## src/rtl/grid_cursor_if.sv

```systemverilog
`default_nettype none
// ============================================================================
//  Module   : grid_cursor_if
//  Purpose  : Key-stream, load and cursor-status bundle for grid_cursor.
//             The master drives keys/load and observes the cursor; the slave
//             is the cursor controller itself.
//  Revision : 1.0  initial release
// ============================================================================
interface grid_cursor_if #(
    parameter int XW = 4,
    parameter int YW = 4
) ();

    logic          key_valid;
    logic [7:0]    key_code;
    logic          load;
    logic [XW-1:0] load_x;
    logic [YW-1:0] load_y;
    logic [XW-1:0] cur_x;
    logic [YW-1:0] cur_y;
    logic          select;
    logic          moved;
    logic          edge_hit;

    modport master (
        output key_valid, key_code, load, load_x, load_y,
        input  cur_x, cur_y, select, moved, edge_hit
    );

    modport slave (
        input  key_valid, key_code, load, load_x, load_y,
        output cur_x, cur_y, select, moved, edge_hit
    );

endinterface : grid_cursor_if
`default_nettype wire

```

## src/rtl/grid_cursor.sv

```systemverilog
`default_nettype none
// ============================================================================
//  Module   : grid_cursor
//  Purpose  : (x, y) cursor on a COLS x ROWS board driven by decoded PS/2
//             scan codes. Understands the E0 (extended) and F0 (break)
//             prefixes so WASD and the arrow keys both move the cursor;
//             Enter pulses select, Esc returns home. Edges saturate
//             (WRAP=0) or wrap (WRAP=1). An external load overrides keys.
//  Option   : GRID_CURSOR_TYPEMATIC_FILTER_EN - when defined, repeated makes
//             of the currently held key are ignored until its break arrives.
//  Revision : 1.0  initial release
// ============================================================================
module grid_cursor #(
    parameter int COLS   = 9,
    parameter int ROWS   = 10,
    parameter int XW     = 4,
    parameter int YW     = 4,
    parameter int WRAP   = 0,
    parameter int HOME_X = 0,
    parameter int HOME_Y = 0
) (
    input  wire logic      clk,
    input  wire logic      rst,
    grid_cursor_if.slave   bus_io
);

    // ------------------------------------------------------------------------
    // Constants at the working widths of the two axes
    // ------------------------------------------------------------------------
    localparam logic [XW-1:0] c_x_max    = XW'(COLS - 1);
    localparam logic [YW-1:0] c_y_max    = YW'(ROWS - 1);
    localparam logic [XW:0]   c_cols_ext = (XW+1)'(COLS);
    localparam logic [YW:0]   c_rows_ext = (YW+1)'(ROWS);
    localparam logic [XW-1:0] c_home_x   = XW'(HOME_X);
    localparam logic [YW-1:0] c_home_y   = YW'(HOME_Y);

    localparam logic [7:0] c_pfx_ext = 8'hE0;
    localparam logic [7:0] c_pfx_brk = 8'hF0;

    // ------------------------------------------------------------------------
    // Prefix state machine
    // ------------------------------------------------------------------------
    typedef enum logic [1:0] {
        ST_IDLE    = 2'd0,
        ST_EXT     = 2'd1,
        ST_BRK     = 2'd2,
        ST_EXT_BRK = 2'd3
    } pfx_state_t;

    typedef enum logic [2:0] {
        CMD_NONE  = 3'd0,
        CMD_LEFT  = 3'd1,
        CMD_RIGHT = 3'd2,
        CMD_UP    = 3'd3,
        CMD_DOWN  = 3'd4,
        CMD_SEL   = 3'd5,
        CMD_HOME  = 3'd6
    } cmd_t;

    pfx_state_t state_q, state_d;

    logic       w_make;     // a complete make code is present this cycle
    logic       w_brk;      // a complete break code is present this cycle
    logic       w_ext;      // the completed code carried the E0 prefix
    logic [8:0] w_key9;     // {ext, code} identity of the completed key
    logic       w_accept;   // make survives the typematic filter
    cmd_t       w_cmd;

    logic [XW-1:0] x_q, x_d;
    logic [YW-1:0] y_q, y_d;
    logic          sel_q, sel_d;
    logic          mov_q, mov_d;
    logic          edge_q, edge_d;

    logic [XW-1:0] w_load_x;
    logic [YW-1:0] w_load_y;

    // Prefix state register; reset abandons any half-received sequence
    always_ff @(posedge clk or posedge rst) begin
        if (rst) begin
            state_q <= ST_IDLE;
        end else begin
            state_q <= state_d;
        end
    end

    // Prefix next-state and classification of the byte that completes a code
    always_comb begin
        state_d = state_q;
        w_make  = 1'b0;
        w_brk   = 1'b0;
        w_ext   = 1'b0;
        if (bus_io.key_valid) begin
            case (state_q)
                ST_IDLE: begin
                    if (bus_io.key_code == c_pfx_ext) begin
                        state_d = ST_EXT;
                    end else if (bus_io.key_code == c_pfx_brk) begin
                        state_d = ST_BRK;
                    end else begin
                        w_make = 1'b1;
                    end
                end
                ST_EXT: begin
                    if (bus_io.key_code == c_pfx_brk) begin
                        state_d = ST_EXT_BRK;
                    end else if (bus_io.key_code == c_pfx_ext) begin
                        state_d = ST_EXT;
                    end else begin
                        w_make  = 1'b1;
                        w_ext   = 1'b1;
                        state_d = ST_IDLE;
                    end
                end
                ST_BRK: begin
                    w_brk   = 1'b1;
                    state_d = ST_IDLE;
                end
                ST_EXT_BRK: begin
                    w_brk   = 1'b1;
                    w_ext   = 1'b1;
                    state_d = ST_IDLE;
                end
                default: begin
                    state_d = ST_IDLE;
                end
            endcase
        end
    end

    assign w_key9 = {w_ext, bus_io.key_code};

`ifdef GRID_CURSOR_TYPEMATIC_FILTER_EN
    // ------------------------------------------------------------------------
    // Typematic filter: remembers the last accepted make until its break
    // ------------------------------------------------------------------------
    logic [8:0] held_q, held_d;
    logic       held_vld_q, held_vld_d;

    // Held-key register
    always_ff @(posedge clk or posedge rst) begin
        if (rst) begin
            held_q     <= 9'd0;
            held_vld_q <= 1'b0;
        end else begin
            held_q     <= held_d;
            held_vld_q <= held_vld_d;
        end
    end

    // Drop repeats of the held key; a new make replaces it, its break frees it
    always_comb begin
        held_d     = held_q;
        held_vld_d = held_vld_q;
        w_accept   = w_make;
        if (w_make) begin
            if (held_vld_q && (held_q == w_key9)) begin
                w_accept = 1'b0;
            end else begin
                held_d     = w_key9;
                held_vld_d = 1'b1;
            end
        end else if (w_brk && held_vld_q && (held_q == w_key9)) begin
            held_vld_d = 1'b0;
        end
    end
`else
    // Every make is acted on, so typematic repeats keep moving the cursor
    assign w_accept = w_make;
`endif

    // Map an accepted make to a cursor command; breaks never reach here
    always_comb begin
        w_cmd = CMD_NONE;
        if (w_accept) begin
            case (w_key9)
                9'h01C, 9'h16B: w_cmd = CMD_LEFT;
                9'h023, 9'h174: w_cmd = CMD_RIGHT;
                9'h01D, 9'h175: w_cmd = CMD_UP;
                9'h01B, 9'h172: w_cmd = CMD_DOWN;
                9'h05A, 9'h15A: w_cmd = CMD_SEL;
                9'h076:         w_cmd = CMD_HOME;
                default:        w_cmd = CMD_NONE;
            endcase
        end
    end

    // Out-of-range load coordinates are pinned to the last column/row
    assign w_load_x = ({1'b0, bus_io.load_x} >= c_cols_ext) ? c_x_max : bus_io.load_x;
    assign w_load_y = ({1'b0, bus_io.load_y} >= c_rows_ext) ? c_y_max : bus_io.load_y;

    // Next position and event pulses; load wins over any key this cycle
    always_comb begin
        x_d    = x_q;
        y_d    = y_q;
        sel_d  = 1'b0;
        mov_d  = 1'b0;
        edge_d = 1'b0;
        if (bus_io.load) begin
            x_d = w_load_x;
            y_d = w_load_y;
        end else begin
            case (w_cmd)
                CMD_LEFT: begin
                    if (x_q == '0) begin
                        if (WRAP != 0) begin
                            x_d   = c_x_max;
                            mov_d = 1'b1;
                        end else begin
                            edge_d = 1'b1;
                        end
                    end else begin
                        x_d   = x_q - 1'b1;
                        mov_d = 1'b1;
                    end
                end
                CMD_RIGHT: begin
                    if (x_q >= c_x_max) begin
                        if (WRAP != 0) begin
                            x_d   = '0;
                            mov_d = 1'b1;
                        end else begin
                            edge_d = 1'b1;
                        end
                    end else begin
                        x_d   = x_q + 1'b1;
                        mov_d = 1'b1;
                    end
                end
                CMD_UP: begin
                    if (y_q == '0) begin
                        if (WRAP != 0) begin
                            y_d   = c_y_max;
                            mov_d = 1'b1;
                        end else begin
                            edge_d = 1'b1;
                        end
                    end else begin
                        y_d   = y_q - 1'b1;
                        mov_d = 1'b1;
                    end
                end
                CMD_DOWN: begin
                    if (y_q >= c_y_max) begin
                        if (WRAP != 0) begin
                            y_d   = '0;
                            mov_d = 1'b1;
                        end else begin
                            edge_d = 1'b1;
                        end
                    end else begin
                        y_d   = y_q + 1'b1;
                        mov_d = 1'b1;
                    end
                end
                CMD_SEL: begin
                    sel_d = 1'b1;
                end
                CMD_HOME: begin
                    // Only report movement when home is actually somewhere else
                    if ((x_q != c_home_x) || (y_q != c_home_y)) begin
                        x_d   = c_home_x;
                        y_d   = c_home_y;
                        mov_d = 1'b1;
                    end
                end
                default: begin
                    x_d = x_q;
                end
            endcase
        end
    end

    // Cursor position and one-cycle event pulses
    always_ff @(posedge clk or posedge rst) begin
        if (rst) begin
            x_q    <= c_home_x;
            y_q    <= c_home_y;
            sel_q  <= 1'b0;
            mov_q  <= 1'b0;
            edge_q <= 1'b0;
        end else begin
            x_q    <= x_d;
            y_q    <= y_d;
            sel_q  <= sel_d;
            mov_q  <= mov_d;
            edge_q <= edge_d;
        end
    end

    assign bus_io.cur_x    = x_q;
    assign bus_io.cur_y    = y_q;
    assign bus_io.select   = sel_q;
    assign bus_io.moved    = mov_q;
    assign bus_io.edge_hit = edge_q;

endmodule : grid_cursor
`default_nettype wire

```

## src/flat_wrapper.sv

```systemverilog
// flat-port wrapper written by rule: the top's interface ports become plain ports
module grid_cursor_flat 
#(
    parameter int COLS   = 9,
    parameter int ROWS   = 10,
    parameter int XW     = 4,
    parameter int YW     = 4,
    parameter int WRAP   = 0,
    parameter int HOME_X = 0,
    parameter int HOME_Y = 0
)
  (clk, rst, bus_io_key_valid, bus_io_key_code, bus_io_load, bus_io_load_x, bus_io_load_y, bus_io_cur_x, bus_io_cur_y, bus_io_select, bus_io_moved, bus_io_edge_hit);
  grid_cursor_if #(.XW(XW), .YW(YW)) bus_io_i ();
  input  wire logic clk;
  input  wire logic rst;
  input wire logic [$bits(bus_io_i.key_valid)-1:0] bus_io_key_valid;
  input wire logic [$bits(bus_io_i.key_code)-1:0] bus_io_key_code;
  input wire logic [$bits(bus_io_i.load)-1:0] bus_io_load;
  input wire logic [$bits(bus_io_i.load_x)-1:0] bus_io_load_x;
  input wire logic [$bits(bus_io_i.load_y)-1:0] bus_io_load_y;
  output wire logic [$bits(bus_io_i.cur_x)-1:0] bus_io_cur_x;
  output wire logic [$bits(bus_io_i.cur_y)-1:0] bus_io_cur_y;
  output wire logic [$bits(bus_io_i.select)-1:0] bus_io_select;
  output wire logic [$bits(bus_io_i.moved)-1:0] bus_io_moved;
  output wire logic [$bits(bus_io_i.edge_hit)-1:0] bus_io_edge_hit;
  assign bus_io_i.key_valid = bus_io_key_valid;
  assign bus_io_i.key_code = bus_io_key_code;
  assign bus_io_i.load = bus_io_load;
  assign bus_io_i.load_x = bus_io_load_x;
  assign bus_io_i.load_y = bus_io_load_y;
  assign bus_io_cur_x = bus_io_i.cur_x;
  assign bus_io_cur_y = bus_io_i.cur_y;
  assign bus_io_select = bus_io_i.select;
  assign bus_io_moved = bus_io_i.moved;
  assign bus_io_edge_hit = bus_io_i.edge_hit;
  grid_cursor #(.COLS(COLS), .ROWS(ROWS), .XW(XW), .YW(YW), .WRAP(WRAP), .HOME_X(HOME_X), .HOME_Y(HOME_Y)) u_core (.clk(clk), .rst(rst), .bus_io(bus_io_i));
endmodule
```

## config.mk

```make
export PLATFORM = asap7
export DESIGN_NAME = grid_cursor_flat
export DESIGN_NICKNAME = d
export VERILOG_FILES = /design/src/rtl/grid_cursor_if.sv /design/src/rtl/grid_cursor.sv /design/src/flat_wrapper.sv
export SDC_FILE = /design/constraint.sdc
export NUM_CORES = 1
export LEC_CHECK = 0
export BUFFER_PORTS_ARGS = -buffer_cell BUFx2_ASAP7_75t_R
export CAP_MARGIN = 10
export CORE_MARGIN = 1.5
export CORE_UTILIZATION = 50
export CORNER = TC
export CTS_CLUSTER_DIAMETER = 25
export DETAILED_ROUTE_END_ITERATION = 8
export PLACE_DENSITY = 0.78
export SYNTH_ARGS = -nofsm -noshare
export SYNTH_HDL_FRONTEND = slang
export SYNTH_SLANG_ARGS = --single-unit
```

## constraint.sdc

```tcl
# times in ps, capacitances in fF
create_clock -name clk -period 600 [get_ports clk]
set_input_delay 0 -clock clk [delete_from_list [all_inputs] [get_ports clk]]
set_output_delay 0 -clock clk [all_outputs]
set_load 10 [all_outputs]
```

## Word level (Yosys, flattened, before mapping)

Index checks and enable logic that the tools add are counted.

| cells by class | value |
|---|---|
| $add $sub $neg | 4 |
| $lt $le $gt $ge | 4 |
| equal/unequal tests | 28 |
| multiplexer cells | 41 |
| reduce and logical (&&, ||, !) cells | 17 |

Operators with widths:

| cell | number |
|---|---|
| $eq A9 B9 Y1 const B | 5 |
| $mux W4 | 9 |
| $eq A9 B5 Y1 const B | 3 |
| $pmux W4 S3 | 2 |
| $mux W1 | 20 |
| $eq A9 B7 Y1 const B | 2 |
| $pmux W3 S6 | 1 |
| $eq A8 B8 Y1 const B | 2 |
| $ge A4 B4 Y1 const B | 4 |
| $reduce_bool A4 Y1 | 4 |
| $ne A3 B3 Y1 const B | 4 |
| $reduce_or A2 Y1 | 6 |
| $eq A3 B3 Y1 const B | 3 |
| $eq A9 B6 Y1 const B | 1 |
| $add A4 B1 Y4 const B | 2 |
| $logic_not A4 Y1 | 2 |
| $reduce_and A4 Y1 | 2 |
| $sub A4 B1 Y4 const B | 2 |
| $eq A3 B2 Y1 const B | 2 |
| $mux W2 | 3 |
| $pmux W2 S3 | 1 |
| $pmux W1 S5 | 1 |
| $eq A2 B2 Y1 const B | 2 |
| $pmux W1 S2 | 2 |
| 9 further kinds | 9 |

| storage, ports and cells | value |
|---|---|
| register bits after elaboration | 13 |
| input bits | 20 |
| output and inout port bits | 11 |
| word-level logic and storage cells | 100 |

## Depth between registers and ports, before layout

Gate-level depths: netlist of the first run.

| depth | value |
|---|---|
| depth after elaboration | 12 |
| mapped depth | 14 |
| mapped depth without buffers | 12 |

## Worst setup path before layout of the first run

Ideal clock, no wire load.

| timing path | value |
|---|---|
| kind | reg2reg |
| start | register u_core.state_q[0] |
| end | register u_core.y_q[2] (netlist: u_core.bus_io.cur_y[2]) |
| arrival | 383.2 ps |
| required time | 591.6 ps |
| setup slack | 208.4 ps |
| stages on the path, launching flop included | 13 |
| path buffers | 0 |
| cell sequence | DFFASRHQNx1 -> INVx1 -> NAND2x1 -> AOI21x1 -> XNOR2x2 -> OA22x2 -> AND2x2 -> INVx1 -> FAx1 -> XOR2x2 -> XNOR2x2 -> AO32x1 -> OA21x2 |

| on the way | value |
|---|---|
| longest elaborated chain between the ends | 10 |

RTL lines:

| what | line | text |
|---|---|---|
| start: declaration | grid_cursor.sv:60 | `pfx_state_t state_q, state_d;` |
| start signal: assignment | grid_cursor.sv:83 | `state_q <= state_d;` |
| $eq A2 B2 Y1 / $eq A2 B1 Y1 (equally long branches) | grid_cursor.sv:94 | `case (state_q)` |
| $pmux W1 S2 | grid_cursor.sv:94 |  |
| $mux W1 | grid_cursor.sv:93 | `if (bus_io.key_valid) begin` |
| $eq A9 B7 Y1, or another cell as far along | grid_cursor.sv:176 | `case (w_key9)` |
| $reduce_or A2 Y1 | grid_cursor.sv:176 |  |
| $pmux W3 S6 | grid_cursor.sv:176 |  |
| $mux W3 (*) | grid_cursor.sv:175 | `if (w_accept) begin` |
| $eq A3 B3 Y1 / $eq A3 B2 Y1 (equally long branches) | grid_cursor.sv:203 | `case (w_cmd)` |
| $ne A3 B2 Y1 (no source line), or another cell as far along | - |  |
| $reduce_and A4 Y1 (no source line) / $mux W4 (equally long branches) | - |  |
| end signal: assignment | grid_cursor.sv:278 | `y_q <= c_home_y;` |
| end signal: assignment | grid_cursor.sv:284 | `y_q <= y_d;` |
| end: declaration | grid_cursor.sv:70 | `logic [YW-1:0] y_q, y_d;` |

Every way passes the cells marked *; elsewhere a longest branch is shown, timed or not.
A chain may end at the register's enable or synchronous reset.

## Final worst setup path of the first run

Same ends and word-level chain as after synthesis.

==> impl_metrics.tcl, run 1 <==
set metrics [dict create \
    fin_cells 298 \
    path_class "reg2reg" \
    syn_avg_cell_area_um2 0.1160 \
    fin_util_pct 63.33 \
    cts_setup_buffers 0 \
    drtIter0Drc 33 \
    core_um2 43.74 \
    slew_headroom_pct 62.70 \
    dieArea_um2 95.92 \
    syn_inst 199 \
    ys.flop_type "DFFASRHQNx1" \
    worstPathCellList "INVx1, NAND2x1, AOI21x1, XNOR2x2, OA22x2, AND2x2, INVx1, FAx1, XOR2x2, XNOR2x2, AO32x1, OA21x2" \
    tightestPinTransition_ps 119.3 \
    vdd_ir_drop_max_uv 651.3 \
    cts_tree "built" \
    wire_per_inst_um 1.651 \
    hold_violations 0 \
    finalCritPeriodShare_pct 67.64 \
    initial_utilization_pct 52.77 \
    grt_max_degree 17 \
    reg2reg_from "u_core.state_q[0]$_DFFE_PP0P_" \
    h-tree-depth 1 \
    area_delta_synth_final_pct 20.03 \
    die_h_um 9.794 \
    cp.required_ps 641 \
    routed_wl_um 492 \
    drc 0 \
    syn_area_um2 23.08 \
    final_nets 272 \
    antenna_cells 0 \
    cp-end-kind "register" \
    clkSinkCount 13 \
    cap_violations 0 \
    hpwl_um 397.4 \
    avgViaCountPerCell 6.906 \
    cts_root_buf "BUFx2" \
    grt_first_pass_wirelength_um 799 \
    crit_path_start_kind "register" \
    io_pins 31 \
    grtUsageTotal_pct 6.151 \
    ctsResizeCount 0 \
    startpoint "u_core.state_q[0]$_DFFE_PP0P_" \
    rsz0062_at_grt "no" \
    period_minus_slack_ps 405.8 \
    first_pass_iters 3 \
    hp-class "in2reg" \
    power_density_mw_per_mm2 3324 \
    slowest_stage "DFFASRHQNx1" \
    postRouteAntennaNets 0 \
    final_cell_mix "45 x BUFx2, 32 x INVx1, 14 x OR3x1" \
    placed_cells 283 \
    p_leak_uw 0.02086 \
    clk_latency_ps 42 \
    fp-row-count 24 \
    overflow 0 \
    die_w_um 9.794 \
    clock.fmax_mhz 2464 \
    clk_pin_slew_ps 25 \
    routabilityCongestion 0.5100 \
    grt_pass1_vias 1789 \
    yosys_warnings 1 \
    hold_path_startpoint "bus_io_load_x[1]" \
    drive_above_1_share_pct 37.60 \
    final_common_cell "BUFx2" \
    synth.distinct_cells 48 \
    io_buffers 30 \
    yosysSeqAreaShare_pct 21.35 \
    crit_path_max_incr_delay_ps 64 \
    clock_skew_ps 2.668 \
    path_max_fanout 8 \
    vias 2058 \
    setup_tns_ps 0 \
    ys_async_sr_fraction_pct 100.0 \
    ys_seq_elements 13 \
    numCtsBuffers 3 \
    crit_arrival_ps 446 \
    status "completed" \
    slew_viol_final 0 \
    setup_viol 0 \
    cts_buffer_depth 2 \
]
## area by class of cell
| type | count | area [um^2] |
|---|---|---|
| clock buffers | 4 | 0.2916 |
| fillers | 267 | 16.04 |
| inverters | 35 | 1.589 |
| multi-input cells | 144 | 15.94 |
| flip-flops and latches | 13 | 4.928 |
| well taps | 48 | 1.400 |
| tie cells | 13 | 0.5686 |
| repair buffers | 41 | 2.989 |
## cell usage after synthesis, types with 2 or more instances
master	n	area, um^2
INVx1	32	1.400
OR3x1	14	1.225
DFFASRHQNx1	13	4.928
AO21x1	12	1.050
AND2x2	11	0.9623
NAND2x1	11	0.9623
OR4x1	11	1.123
OA21x2	8	0.8165
AND3x1	7	0.6124
OR5x1	6	0.6998
AND4x1	5	0.5103
NOR2x1	5	0.4374
AND4x2	4	0.4666
AO32x1	4	0.4666
AND5x1	3	0.3499
AO21x2	3	0.3062
BUFx3	3	0.2624
NOR3x1	3	0.4811
OA211x2	3	0.3499
OAI21x1	3	0.3499
OAI22x1	3	0.4374
OR2x2	3	0.2624
AO211x2	2	0.4666
AOI21x1	2	0.2333
AOI22x1	2	0.2916
INVx2	2	0.1166
NAND3x1	2	0.3208
XNOR2x2	2	0.3208
## cell families after synthesis
group,synth area share [%]
other,0.1895
and+or+nand+nor,38.03
xor gates and xnor gates,2.843
adders and majority gates,0.8844
buffers and inverters,9.413
AOI/OAI and AO/OA,27.29
DFF,21.35
## final timing paths
check | to | slack (ps) | cells past startpoint
worst max-delay path | u_core.bus_io.cur_y[2]$_DFFE_PP0P_ | 194 | 12
min in group asynchronous | u_core.bus_io.cur_y[0]$_DFFE_PP0P_ | 16 | 4
max in group asynchronous | u_core.bus_io.cur_x[2]$_DFFE_PP0P_ | 558 | 4
worst min register to register | u_core.bus_io.cur_x[1]$_DFFE_PP0P_ | 75 | 1
worst min-delay path | u_core.bus_io.cur_x[1]$_DFFE_PP0P_ | 6 | 5
worst max register to register | u_core.bus_io.cur_y[2]$_DFFE_PP0P_ | 194 | 12
## state kept, by name (all words and copies together), names as in the netlist
name                    cells
u_core.bus_io.cur_x         4
u_core.bus_io.cur_y         4
u_core.bus_io.edge_hit      1
u_core.bus_io.moved         1
u_core.bus_io.select        1
u_core.state_q              2
## per-stage QoR
step           total power [uW]  hold WS (ps)  setup WS [ps]  cell area (um^2)
2_1_floorplan             67.07         5.607          208.4             23.61
3_3_place_gp              75.44         30.58          191.6             26.61
3_5_place_dp              75.72         30.47          186.7             26.61
4_1_cts                   92.34         3.762          193.9             27.70
5_1_grt                   95.72         4.397          181.6             27.70
6_report                  92.08         6.406          194.2             27.70
## power breakdown
part           internal [uW]  switching [uW]  leakage (uW)
logic                   19.9            29.4        0.0185
registers               22.6            4.73       0.00213
clock network           6.78            8.64      0.000273
## metal layers
metal  track usage (%)  share of wire, %  wire length [um]
M5               2.757               4.5                22
M3               11.83                47               233
M2               14.19                39               190
M7                   0                 0                 0
M6                   0                 0                 0
M4               1.082               9.1                45
## repair_timing
item | CTS | global route
setup endpoints to repair | 0 | 0
hold buffers | 11 | 0
hold endpoints to repair | 21 | 0
## critical path: cells and delay by family, from the launching register on
family          cells  cell delay [ps]
compound gates      4              125
xor+xnor            3              120
flops               1               64
simple gates        2               42
buf+inv             2               31
fa+ha+maj           1               20
Note: power is estimated with default switching activity, not from simulation.
==> run 2: changes to the inputs <==
--- a/config.mk
+++ b/config.mk
@@ -12,7 +12,7 @@
 export CORNER = TC
 export CTS_CLUSTER_DIAMETER = 25
 export DETAILED_ROUTE_END_ITERATION = 8
-export PLACE_DENSITY = 0.78
+export PLACE_DENSITY = 0.8
 export SYNTH_ARGS = -nofsm -noshare
 export SYNTH_HDL_FRONTEND = slang
 export SYNTH_SLANG_ARGS = --single-unit
==> constraint.sdc (replaced) <==
# times in ps, capacitances in fF
create_clock -name clk -period 350 [get_ports clk]
set_input_delay 0 -clock clk [delete_from_list [all_inputs] [get_ports clk]]
set_output_delay 0 -clock clk [all_outputs]
set_load 10 [all_outputs]
==> run 2 against run 1 <==
- the run now ends with setup timing unresolved
- clock power up 75%
- core utilization rose by 11 points
- hold slack got worse by 5.2 ps
- count of clock-buffer cells in the layout is the same
- critical path type unchanged
- largest cell class unchanged
==> impl_metrics.tcl, run 2 (synthesis results as in run 1) <==
set metrics [dict create \
    path_max_fanout 5 \
    io_buffers 30 \
    grtUsageTotal_pct 7.052 \
    fin_ws_ps -24.88 \
    rsz0062_at_grt "yes" \
    failed_checks "setup timing" \
    final_cell_mix "48 x BUFx3, 42 x BUFx2, 31 x INVx1" \
    clkSinkCount 13 \
    slew_viol_final 0 \
    vias 2265 \
    total_power_uw 172.2 \
    status "finished with violations" \
    die_w_um 9.794 \
    power_density_mw_per_mm2 5284 \
    crit_path_max_incr_delay_ps 66 \
    clk_pin_slew_ps 27 \
    antenna_cells 0 \
    finalCritPeriodShare_pct 107.1 \
    reg2reg_from "u_core.state_q[0]$_DFFE_PP0P_" \
    cts_tree "built" \
    grt_max_degree 17 \
    crit_arrival_ps 416 \
    slowest_stage "DFFASRHQNx1" \
    endpoint "u_core.bus_io.cur_y[2]$_DFFE_PP0P_" \
    drtIter0Drc 23 \
    postRouteAntennaNets 0 \
    overflow 0 \
    worstPathCellList "INVx1, NAND2x1, AOI21x1, XNOR2x2, OA22x2, AND2x4, INVx3, FAx1, XOR2x2, XNOR2x2, AO32x1, OA21x2" \
    clk_latency_ps 43 \
    routed_wl_um 560 \
    io_pins 31 \
    setup_viol 8 \
    hold_violations 0 \
    initial_utilization_pct 52.77 \
    numCtsBuffers 3 \
    cts_buffer_depth 2 \
    cts_root_buf "BUFx2" \
    drc 0 \
    r2r_cells 12 \
    crit_path_start_kind "register" \
    cp_common_cell "XNOR2x2" \
    first_pass_iters 4 \
    grt_first_pass_wirelength_um 919 \
    grt_pass1_vias 2068 \
    wire_per_inst_um 1.609 \
    clock.fmax_mhz 2668 \
    drive_above_1_share_pct 49.33 \
    avgViaCountPerCell 6.509 \
    period_minus_slack_ps 374.9 \
    routabilityCongestion 0.5660 \
    final_nets 322 \
    hp-class "in2reg" \
    crit_cells 12 \
    slew_headroom_pct 62.79 \
    r2r_slack_ps -25 \
    cap_violations 0 \
    startpoint "u_core.state_q[0]$_DFFE_PP0P_" \
    timing.hold.ws_ps 1.239 \
    crit_family "XOR/XNOR gates" \
    vdd_ir_drop_max_uv 1117 \
    fin_util_pct 74.50 \
    path_class "reg2reg" \
    r2r_end "u_core.bus_io.cur_y[2]$_DFFE_PP0P_" \
    clock_skew_ps 3.337 \
    h-tree-depth 1 \
    core_um2 43.74 \
    die_h_um 9.794 \
    fp-row-count 24 \
    cp-end-kind "register" \
    cp.required_ps 391 \
    dieArea_um2 95.92 \
    hpwl_um 466.1 \
    final_common_cell "BUFx3" \
    area_delta_synth_final_pct 41.19 \
    crit_buf_inv 2 \
    p_leak_uw 0.02960 \
    tightestPinTransition_ps 119.1 \
]
-- run 2: worst min-delay path by stage --
stage | start | end | slack (ps) | depth (start not counted)
CTS | bus_io_load_y[2] | u_core.bus_io.cur_y[2]$_DFFE_PP0P_ | 0.2 | 3
detailed placement | rst | u_core.bus_io.cur_y[2]$_DFFE_PP0P_ | 31 | 2
global route | bus_io_load_x[0] | u_core.bus_io.cur_x[0]$_DFFE_PP0P_ | 0.5 | 3
global placement | rst | u_core.bus_io.cur_y[0]$_DFFE_PP0P_ | 30 | 2
floorplan | rst | u_core.bus_io.cur_x[0]$_DFFE_PP0P_ | 6 | 1
finish | bus_io_load_x[0] | u_core.bus_io.cur_x[0]$_DFFE_PP0P_ | 1 | 3
-- run 2: area by class of cell --
class                   count  area (um^2)
multi-input cells         144        16.08
repair buffers             91        7.698
inverters                  35        1.618
well taps                  48        1.400
clock buffers               4       0.2916
fillers                   229        11.15
flip-flops and latches     13        4.928
tie cells                  13       0.5686
-- run 2: timing repair --
item,CTS,global route
pin swaps,5,3
hold endpoints to repair,19,1
setup buffers,3,4
endpoints found under the setup margin,9,9
resized for setup,1,2
hold buffers,7,1
-- run 2: worst register-to-register path: cells and delay by family (launching register included) --
family	cells	stage delay, ps
and+or+nand+nor	2	38
xor gates and xnor gates	3	115
AOI/OAI and AO/OA	4	110
buffers and inverters	2	28
adders and majority gates	1	18
DFF	1	66
-- run 2: metrics by stage --
stage / TNS [ps] / cell area (um^2) / worst slack (ps) / std cells
floorplan: -62.07 / 23.69 / -33.51 / 211
global placement: -55.39 / 31.01 / -18.18 / 329
detailed placement: -103.8 / 31.01 / -24.70 / 329
CTS: -41.05 / 32.09 / -21.96 / 343
global route: -166.3 / 32.59 / -37.10 / 348
finish: -69.29 / 32.59 / -24.88 / 348
-- run 2: power breakdown --
part           switching [uW]  internal (uW)  leakage, uW
sequential               5.20           38.6      0.00213
clock                    15.3           11.6     0.000273
combinational            56.5           44.9       0.0272
total                    77.0           95.2       0.0296
-- run 2: per-layer routing --
metal  share of wire [%]  up-vias  GRT usage, %  routed length (um)
M6                     0        0             0                   0
M2                    38     1205         15.71                 213
M1                     -      917             -                   -
M7                     0        -             0                   0
M3                    52      123         15.33                 292
M4                   7.3       20        0.7494                  41
M5                   2.3        0         1.939                  13
==> run 3: changes to the inputs <==
--- a/config.mk
+++ b/config.mk
@@ -12,7 +12,7 @@
 export CORNER = TC
 export CTS_CLUSTER_DIAMETER = 25
 export DETAILED_ROUTE_END_ITERATION = 8
-export PLACE_DENSITY = 0.8
+export PLACE_DENSITY = 0.78
 export SYNTH_ARGS = -nofsm -noshare
 export SYNTH_HDL_FRONTEND = slang
 export SYNTH_SLANG_ARGS = --single-unit
==> constraint.sdc (replaced) <==
# times in ps, capacitances in fF
create_clock -name clk -period 400 [get_ports clk]
set_input_delay 0 -clock clk [delete_from_list [all_inputs] [get_ports clk]]
set_output_delay 0 -clock clk [all_outputs]
set_load 10 [all_outputs]
==> run 3 against run 2 <==
- the run now ends clean
- critical path depth decreased by 1
- clock power decreased by 11%
- largest power group unchanged
- first-iteration DRC count increased by 87%
- core utilization decreased by 10 points
==> impl_metrics.tcl, run 3 (synthesis results as in run 1) <==
set metrics [dict create \
    status "completed" \
    wire_per_inst_um 1.622 \
    path_class "reg2reg" \
    final_nets 278 \
    netSwitchingPower_uw 64.73 \
    cts_root_buf "BUFx2" \
    grt_pass1_vias 1873 \
    power.internal_uw 74.50 \
    p_leak_uw 0.02182 \
    netSwitchingFraction_pct 46.48 \
    p_clk_share_pct 17.2 \
    drc 0 \
    placed_cells 289 \
    die_w_um 9.794 \
    r2r_end "u_core.bus_io.cur_y[2]$_DFFE_PP0P_" \
    avgViaCountPerCell 6.806 \
    path_max_fanout 5 \
    rsz0062_at_grt "no" \
    crit_arrival_ps 427 \
    area_delta_synth_final_pct 22.30 \
    numCtsBuffers 3 \
    period_minus_slack_ps 385.5 \
    routed_wl_um 493 \
    fp-row-count 24 \
    grtUsageTotal_pct 6.312 \
    power_density_mw_per_mm2 4933 \
    cts_tree "built" \
    hpwl_um 408.3 \
    min_path_cells 5 \
    clock_skew_ps 3.593 \
    drive_above_1_share_pct 39.06 \
    cap_violations 0 \
    io_pins 31 \
    vias 2069 \
    overflow 0 \
    comb_power_share_pct 53.3 \
    hold_violations 0 \
    io_buffers 30 \
    slew_viol_final 0 \
    h-tree-depth 1 \
    crit_path_start_kind "register" \
    drtIter0Drc 43 \
    clkSinkCount 13 \
    hold_path_startpoint "bus_io_load_x[1]" \
    final_cell_mix "45 x BUFx2, 32 x INVx1, 14 x OR3x1" \
    dieArea_um2 95.92 \
    whs_endpoint "u_core.bus_io.cur_x[1]$_DFFE_PP0P_" \
    grt_first_pass_wirelength_um 825 \
    cts_buffer_depth 2 \
    fin_cells 304 \
    cp.required_ps 441 \
    tightestPinTransition_ps 114.2 \
    pwr-share-seq_pct 29.4 \
    cp-end-kind "register" \
    final_common_cell "BUFx2" \
    clock.fmax_mhz 2594 \
    routabilityCongestion 0.5263 \
    core_um2 43.74 \
    hp-class "in2reg" \
    setup_tns_ps 0 \
    reg2reg_from "u_core.state_q[1]$_DFFE_PP0P_" \
    first_pass_iters 2 \
    slew_headroom_pct 64.31 \
    postRouteAntennaNets 0 \
    vdd_ir_drop_max_uv 928.9 \
    clk_pin_slew_ps 28 \
    initial_utilization_pct 52.77 \
    r2r_slack_ps 14 \
    r2r_cells 11 \
    clk_latency_ps 43 \
    grt_max_degree 17 \
    setup_viol 0 \
    antenna_cells 0 \
    die_h_um 9.794 \
    finalCritPeriodShare_pct 96.38 \
]
[run 3: worst max-delay path, cell delays in order (launching register included)]
cell and delay [ps]:
DFFASRHQNx1 68, AND4x2 46, AO21x2 33, OR3x1 29, AOI221x1 22, AND2x2 29
INVx1 12, FAx1 19, XOR2x2 39, XNOR2x2 34, AO32x1 30, OA21x2 24
[run 3: cell type report]
type | count | area [um^2]
fillers | 278 | 15.51
inverters | 35 | 1.589
tie cells | 13 | 0.5686
flip-flops and latches | 13 | 4.928
multi-input cells | 144 | 15.94
clock buffers | 4 | 0.2916
well taps | 48 | 1.400
repair buffers | 47 | 3.514
[run 3: per-layer routing]
| layer | global-route usage (%) | wire [um] |
|---|---|---|
| M5 | 2.283 | 18 |
| M3 | 12.78 | 245 |
| M7 | 0 | 0 |
| M6 | 0 | 0 |
| M2 | 14.00 | 184 |
| M4 | 1.415 | 44 |
[run 3: what timing repair did]
action	in CTS	in global routing
hold buffers	11	0
setup buffers	0	0
resized for setup	0	0
hold endpoints to repair	21	0
[run 3: worst max path at each step]
stage | from | endpoint | slack [ps] | cells past startpoint
6_report | u_core.state_q[1]$_DFFE_PP0P_ | u_core.bus_io.cur_y[2]$_DFFE_PP0P_ | 14 | 11
2_1_floorplan | u_core.state_q[0]$_DFFE_PP0P_ | u_core.bus_io.cur_y[2]$_DFFE_PP0P_ | 8 | 12
3_3_place_gp | u_core.state_q[1]$_DFFE_PP0P_ | u_core.bus_io.cur_y[2]$_DFFE_PP0P_ | 21 | 11
4_1_cts | u_core.state_q[1]$_DFFE_PP0P_ | u_core.bus_io.cur_y[2]$_DFFE_PP0P_ | 15 | 11
3_5_place_dp | u_core.state_q[1]$_DFFE_PP0P_ | u_core.bus_io.cur_y[2]$_DFFE_PP0P_ | 15 | 11
5_1_grt | u_core.state_q[0]$_DFFE_PP0P_ | u_core.bus_io.cur_x[1]$_DFFE_PP0P_ | 5 | 10
[run 3: metrics by stage]
step / instance area, um^2 / hold slack [ps] / power [uW] / util [%] / setup WS, ps
floorplan: 23.61 / 5.607 / 100.6 / - / 8.442
global placement: 27.13 / 30.24 / 113.8 / 62.03 / 20.77
detailed placement: 27.13 / 30.72 / 114.2 / 62.03 / 14.56
CTS: 28.23 / 3.142 / 139.4 / 64.53 / 14.55
global route: 28.23 / 3.941 / 144.6 / 64.53 / 4.516
finish: 28.23 / 3.060 / 139.2 / 64.53 / 14.50
[run 3: power groups by stage]
stage	clock (uW)	sequential (uW)	combinational, uW
2_1_floorplan	0	39.5	61.1
3_3_place_gp	0	41.7	72.1
3_5_place_dp	0	41.6	72.5
4_1_cts	24.1	40.8	74.5
5_1_grt	25.8	41.4	77.3
6_report	24.0	41.0	74.3
